--- src/rtl/progc_pkg.sv ---
// Shared types and constants for the program-counter generator.
package progc_pkg;

    typedef enum logic [1:0] {
        BOOT = 2'd0,
        RUN  = 2'd1,
        TRAP = 2'd2
    } pc_state_t;

    typedef enum logic [1:0] {
        SEL_BR   = 2'd0,
        SEL_JAL  = 2'd1,
        SEL_JALR = 2'd2
    } tgt_sel_t;

    localparam int PC_INC = 4;

endpackage

--- src/rtl/pc_tgt.sv ---
// Redirect target adder: pc-relative for branch/jal, register-relative for jalr.
module pc_tgt
    import progc_pkg::*;
#(
    parameter int n = 32
) (
    input  logic        [n-1:0] pcOut,
    input  logic        [n-1:0] rs1,
    input  logic signed [n-1:0] imm,
    input  tgt_sel_t            sel,
    output logic        [n-1:0] target,
    output logic                misaligned
);

    logic signed [n-1:0] base;
    logic signed [n-1:0] sum;

    always_comb begin
        base = (sel == SEL_JALR) ? signed'(rs1) : signed'(pcOut);
        sum  = base + imm;
        // jalr drops bit 0 of the computed address; other targets pass through
        if (sel == SEL_JALR) begin
            target = {sum[n-1:1], 1'b0};
        end else begin
            target = sum;
        end
        misaligned = target[1];
    end

endmodule

--- src/rtl/pc_gen.sv ---
// Program counter generator: BOOT/RUN/TRAP sequencing, stall-aware increment,
// prioritised redirects and misaligned-target trapping.
module pc_gen
    import progc_pkg::*;
#(
    parameter int           n         = 32,
    parameter logic [n-1:0] RESET_VEC = '0,
    parameter logic [n-1:0] TRAP_VEC  = n'('h40)
) (
    input  logic         clock,
    input  logic         reset,
    input  logic         incr,
    input  logic         brnch,
    input  logic         jmp,
    input  logic         jmplr,
    input  logic [n-1:0] imm,
    input  logic [n-1:0] rs1,
    input  logic         fetchRdy,
    input  logic         trapClr,
    output logic [n-1:0] pcOut,
    output logic         pcValid,
    output logic [n-1:0] pcPlus4,
    output logic         misalign,
    output logic [n-1:0] badAddr
);

    pc_state_t   state;
    tgt_sel_t    sel;
    logic        redirect;
    logic [n-1:0] target;
    logic        tgt_mis;

    always_comb begin
        sel = SEL_BR;
        if (jmplr) begin
            sel = SEL_JALR;
        end else if (jmp) begin
            sel = SEL_JAL;
        end
        redirect = jmplr | jmp | brnch;
    end

    pc_tgt #(.n(n)) u_tgt (
        .pcOut      (pcOut),
        .rs1        (rs1),
        .imm        (imm),
        .sel        (sel),
        .target     (target),
        .misaligned (tgt_mis)
    );

    assign pcPlus4 = pcOut + n'(PC_INC);

    always_ff @(posedge clock or posedge reset) begin
        if (reset) begin
            state    <= BOOT;
            pcOut    <= RESET_VEC;
            badAddr  <= '0;
            pcValid  <= 1'b0;
            misalign <= 1'b0;
        end else begin
            case (state)
                BOOT: begin
                    state   <= RUN;
                    pcValid <= 1'b1;
                end
                RUN: begin
                    if (redirect) begin
                        // a target off a word boundary never reaches pcOut
                        if (tgt_mis) begin
                            state    <= TRAP;
                            badAddr  <= target;
                            pcValid  <= 1'b0;
                            misalign <= 1'b1;
                        end else begin
                            pcOut <= target;
                        end
                    end else if (incr && fetchRdy) begin
                        pcOut <= pcPlus4;
                    end
                end
                TRAP: begin
                    if (trapClr) begin
                        state    <= RUN;
                        pcOut    <= TRAP_VEC;
                        pcValid  <= 1'b1;
                        misalign <= 1'b0;
                    end
                end
                default: begin
                    state    <= BOOT;
                    pcValid  <= 1'b0;
                    misalign <= 1'b0;
                end
            endcase
        end
    end

endmodule

--- config.mk ---
export PLATFORM = ihp-sg13g2
export DESIGN_NAME = pc_gen
export DESIGN_NICKNAME = d
export VERILOG_FILES = /design/src/rtl/progc_pkg.sv /design/src/rtl/pc_tgt.sv /design/src/rtl/pc_gen.sv
export SDC_FILE = /design/constraint.sdc
export NUM_CORES = 1
export LEC_CHECK = 0
export BUFFER_PORTS_ARGS = -buffer_cell sg13g2_buf_2
export CELL_PAD_IN_SITES_DETAIL_PLACEMENT = 1
export CELL_PAD_IN_SITES_GLOBAL_PLACEMENT = 1
export CORE_MARGIN = 22
export CORE_UTILIZATION = 45
export DETAILED_ROUTE_END_ITERATION = 7
export PLACE_DENSITY_LB_ADDON = 0.12
export REMOVE_ABC_BUFFERS = 1
export SETUP_SLACK_MARGIN = 0.2
export SLEW_MARGIN = 25
export SYNTH_ARGS = -nofsm -noshare
export SYNTH_HDL_FRONTEND = slang
export SYNTH_SLANG_ARGS = --single-unit
--- constraint.sdc ---
create_clock -name clock -period 4.2 [get_ports clock]
set_input_delay 0.42 -clock clock [delete_from_list [all_inputs] [get_ports clock]]
set_output_delay 0.42 -clock clock [all_outputs]
set_load 0.01 [all_outputs]
==> run summary <==
RePlAce Congestion: 0.578
Post-CTS Resized: 0
worst slew pin tran: 0.390 ns
fill count: 1,670
fmax: 311 MHz
max-fanout violation count: 1
post-synthesis mux area share: 7.10%
run status: complete, but fails checks
Post-Syn Area: 10,500 um^2
ANT nets after route: 0
# Taps: 0
CTS Root Cell: buf_8
post-synthesis simple-gate area fraction: 23.2%
CTS H-tree depth: 4
effective utilization at floorplan: 45.5%
GRT Util Overall: 10.1%
post-synthesis xor/xnor area fraction: 11.7%
worst-case vdd ir drop: 0.00554 V
largest area contributor in the netlist: dfrbpq_1
fin nets: 994
max-cap violation count: 0
violated checks: fanout limit
io pins: 170
aggregate routed wire length: 29,400 um
Worst R2R Setup Slack: 1.52 ns
Clock Latency Late Sink: 0.31 ns
relative slew slack: 84.4%
HPWL Detailed: 24,200 um
Tmin final: 3.22 ns
Placed Area: 11,600 um^2
DIE HEIGHT: 197 um
Wirelength per Cell: 31.4 um
# DRC: 0
CTS clk-pin slew, worst paths: 0.03 ns
register area share after synthesis: 30.8%
RSZ-0062 raised after global routing: false
antenna cells: 0
Die Wd: 197 um
final core utilization: 53.8%
CTS tree: built
compound-cell area share of the yosys netlist: 18.5%
period utilization: 76.6%
Slew Limit Fails: 0
largest net degree at the start of global routing: 17
PD cells: 321 nW/um^2
WL Metal3: 13,100 um
Setup crit start kind: flip-flop
# rows: 40
Sink Count: 66
core area: 23,100 um^2
Post-Syn Area per Cell: 13.7 um^2
share of layout cells above drive strength 1: 20.6%
Leakage: 651 nW
routed vias/inst: 6.29
kind of critical path: flip-flop to output pin
Metal4 Wirelength: 935 um
crit-path max FO: 7
Worst Hold Class: flip-flop to flip-flop
top cell type's share of synthesized area: 30.8%
Clock Path Buffers: 2
Metal2 Wirelength: 15,300 um
port buffer count: 167
Synth Register Bits: 66
Critical Path RT: 3.78 ns
Yosys warnings: 1
Synth area leaders: dfrbpq_1 (31%), o21ai_1 (9.0%), xnor2_1 (7.9%), mux2_1 (6.9%), nand2_1 (4.9%)
vias in the first global route: 6,290
critical path arrival: 2.80 ns
DR top layer: Metal4
initial antenna violation count: 0
first-pass GRT wire length: 44,300 um
Starting DRT DRC Count: 323
final instance area: 12,400 um^2
synth unique cells: 39
CP endpoint kind: output pin
Area growth syn-to-layout: 18.1%
Sum Neg Setup Slack: 0 ns
final setup violation count: 0
Post-CTS Hold Fix Bufs: 0
Synth Instances: 768
Setup Skew: 0.0204 ns
die area: 38,700 um^2
global route total overflow: 0
DR vias: 5,878
Setup Buffers After CTS: 0
TritonCTS buffer count: 17
largest family of logic cells by synthesized area: simple AND/OR/NAND/NOR gates
final hold vios: 0
Detailed Routing Iterations Pass 1: 4
cells in the mapped netlist:
cell type / n
nand3b_1: 7
buf_2: 12
inv_1: 16
nand2_1: 71
nor3_1: 20
a21o_1: 21
mux2_1: 40
inv_2: 1
or4_1: 1
and4_1: 7
a21oi_1: 37
buf_4: 6
nor4_2: 1
nand3_1: 22
or2_1: 15
nor2_1: 68
nor2_2: 1
nand2_2: 1
a221oi_1: 6
xnor2_1: 57
nand4_1: 5
or3_1: 3
xor2_1: 28
dfrbpq_1: 66
a21oi_2: 1
buf_8: 4
buf_16: 2
nor2b_1: 17
and3_2: 1
a22oi_1: 27
o21ai_1: 104
buf_1: 59
nor4_1: 4
tielo: 1
mux2_2: 1
nor3_2: 1
and3_1: 10
nand2b_1: 10
and2_1: 14
area by class of cell:
type	instances	area (um^2)	area share, %
Multi-Input combinational cell	601	6360	51.3
Sequential cell	66	3230	26.1
Timing Repair Buffer	217	1880	15.1
Clock buffer	17	749	6.04
Inverter	17	94.3	0.761
Clock inverter	14	76.2	0.614
Tie cell	2	14.5	0.117
registers in the layout, summed over array words and instances (netlist names):
| name | cells |
|---|---|
| pcOut | 31 |
| badAddr | 32 |
| state | 2 |
| misalign | 1 |
critical path, cell delays in order, from the launching register on:
cell and delay, ns:
dfrbpq_1 0.26, and3_1 0.23, nand3_1 0.29, nor2_2 0.19, and2_1 0.18, and2_1 0.20, and3_2 0.22, and2_1 0.17
and4_1 0.19, and3_1 0.19, nand2_1 0.15, xnor2_1 0.13, buf_2 0.10
metrics by stage:
step / hold WS (ns) / std cells / setup WS (ns) / power [mW]
finish: 0.280 / 934 / 0.981 / 3.98
global route: 0.304 / 934 / 0.778 / 4.23
CTS: 0.283 / 934 / 0.979 / 4.01
detailed placement: 0.275 / 903 / 1.07 / 3.16
global placement: 0.270 / 903 / 1.20 / 3.11
floorplan: 0.287 / 686 / 1.41 / 2.43
worst paths after layout:
path,start,depth (start not counted),end
max in group asynchronous,reset,5,badAddr[6]
worst min register to register,badAddr[14],2,badAddr[14]
worst min-delay path,badAddr[14],2,badAddr[14]
worst max register to register,pcOut[2],13,pcOut[31]
min in group asynchronous,reset,2,badAddr[29]
worst max-delay path,pcOut[2],12,pcPlus4[31]
cell usage in the layout, fill, tap and decap left out, types with 2 or more instances in the layout:
cell type,count
nand3_1,22
a21o_1,21
a22oi_1,27
mux2_1,40
o21ai_1,104
nor2_1,68
nand2b_1,10
and4_1,7
buf_2,167
buf_16,16
inv_1,30
a221oi_1,6
nor3_1,20
dfrbpq_1,66
or3_1,3
nand4_1,5
a21oi_1,37
buf_1,50
xnor2_1,57
nor2b_1,17
and3_1,10
xor2_1,28
and2_1,14
tielo,2
nand2_1,71
nor4_1,4
or2_1,15
nand3b_1,7
kinds of logic (layout without fill, tap and decap cells):
logic type             count (synthesis)  in the layout
buffers and inverters                100            265
flip-flops                            66             66
XOR/XNOR                              85             85
AO/OA/AOI/OAI                        196            196
multiplexers                          41             41
other                                  1              2
AND/OR/NAND/NOR                      279            279
power by group:
group | switching (mW) | total [mW] | internal (mW)
logic | 0.940 | 1.67 | 0.725
registers | 0.209 | 1.48 | 1.27
clock network | 0.250 | 0.830 | 0.580
total | 1.40 | 3.98 | 2.58
per-layer routing:
metal | GRT usage (%) | vias up
Metal1 | - | 2981
Metal2 | 25.0 | 2771
Metal3 | 15.8 | 126
Metal4 | 0.541 | 0
Metal5 | 0 | -
No activity file was read; power rests on OpenSTA's default activity.
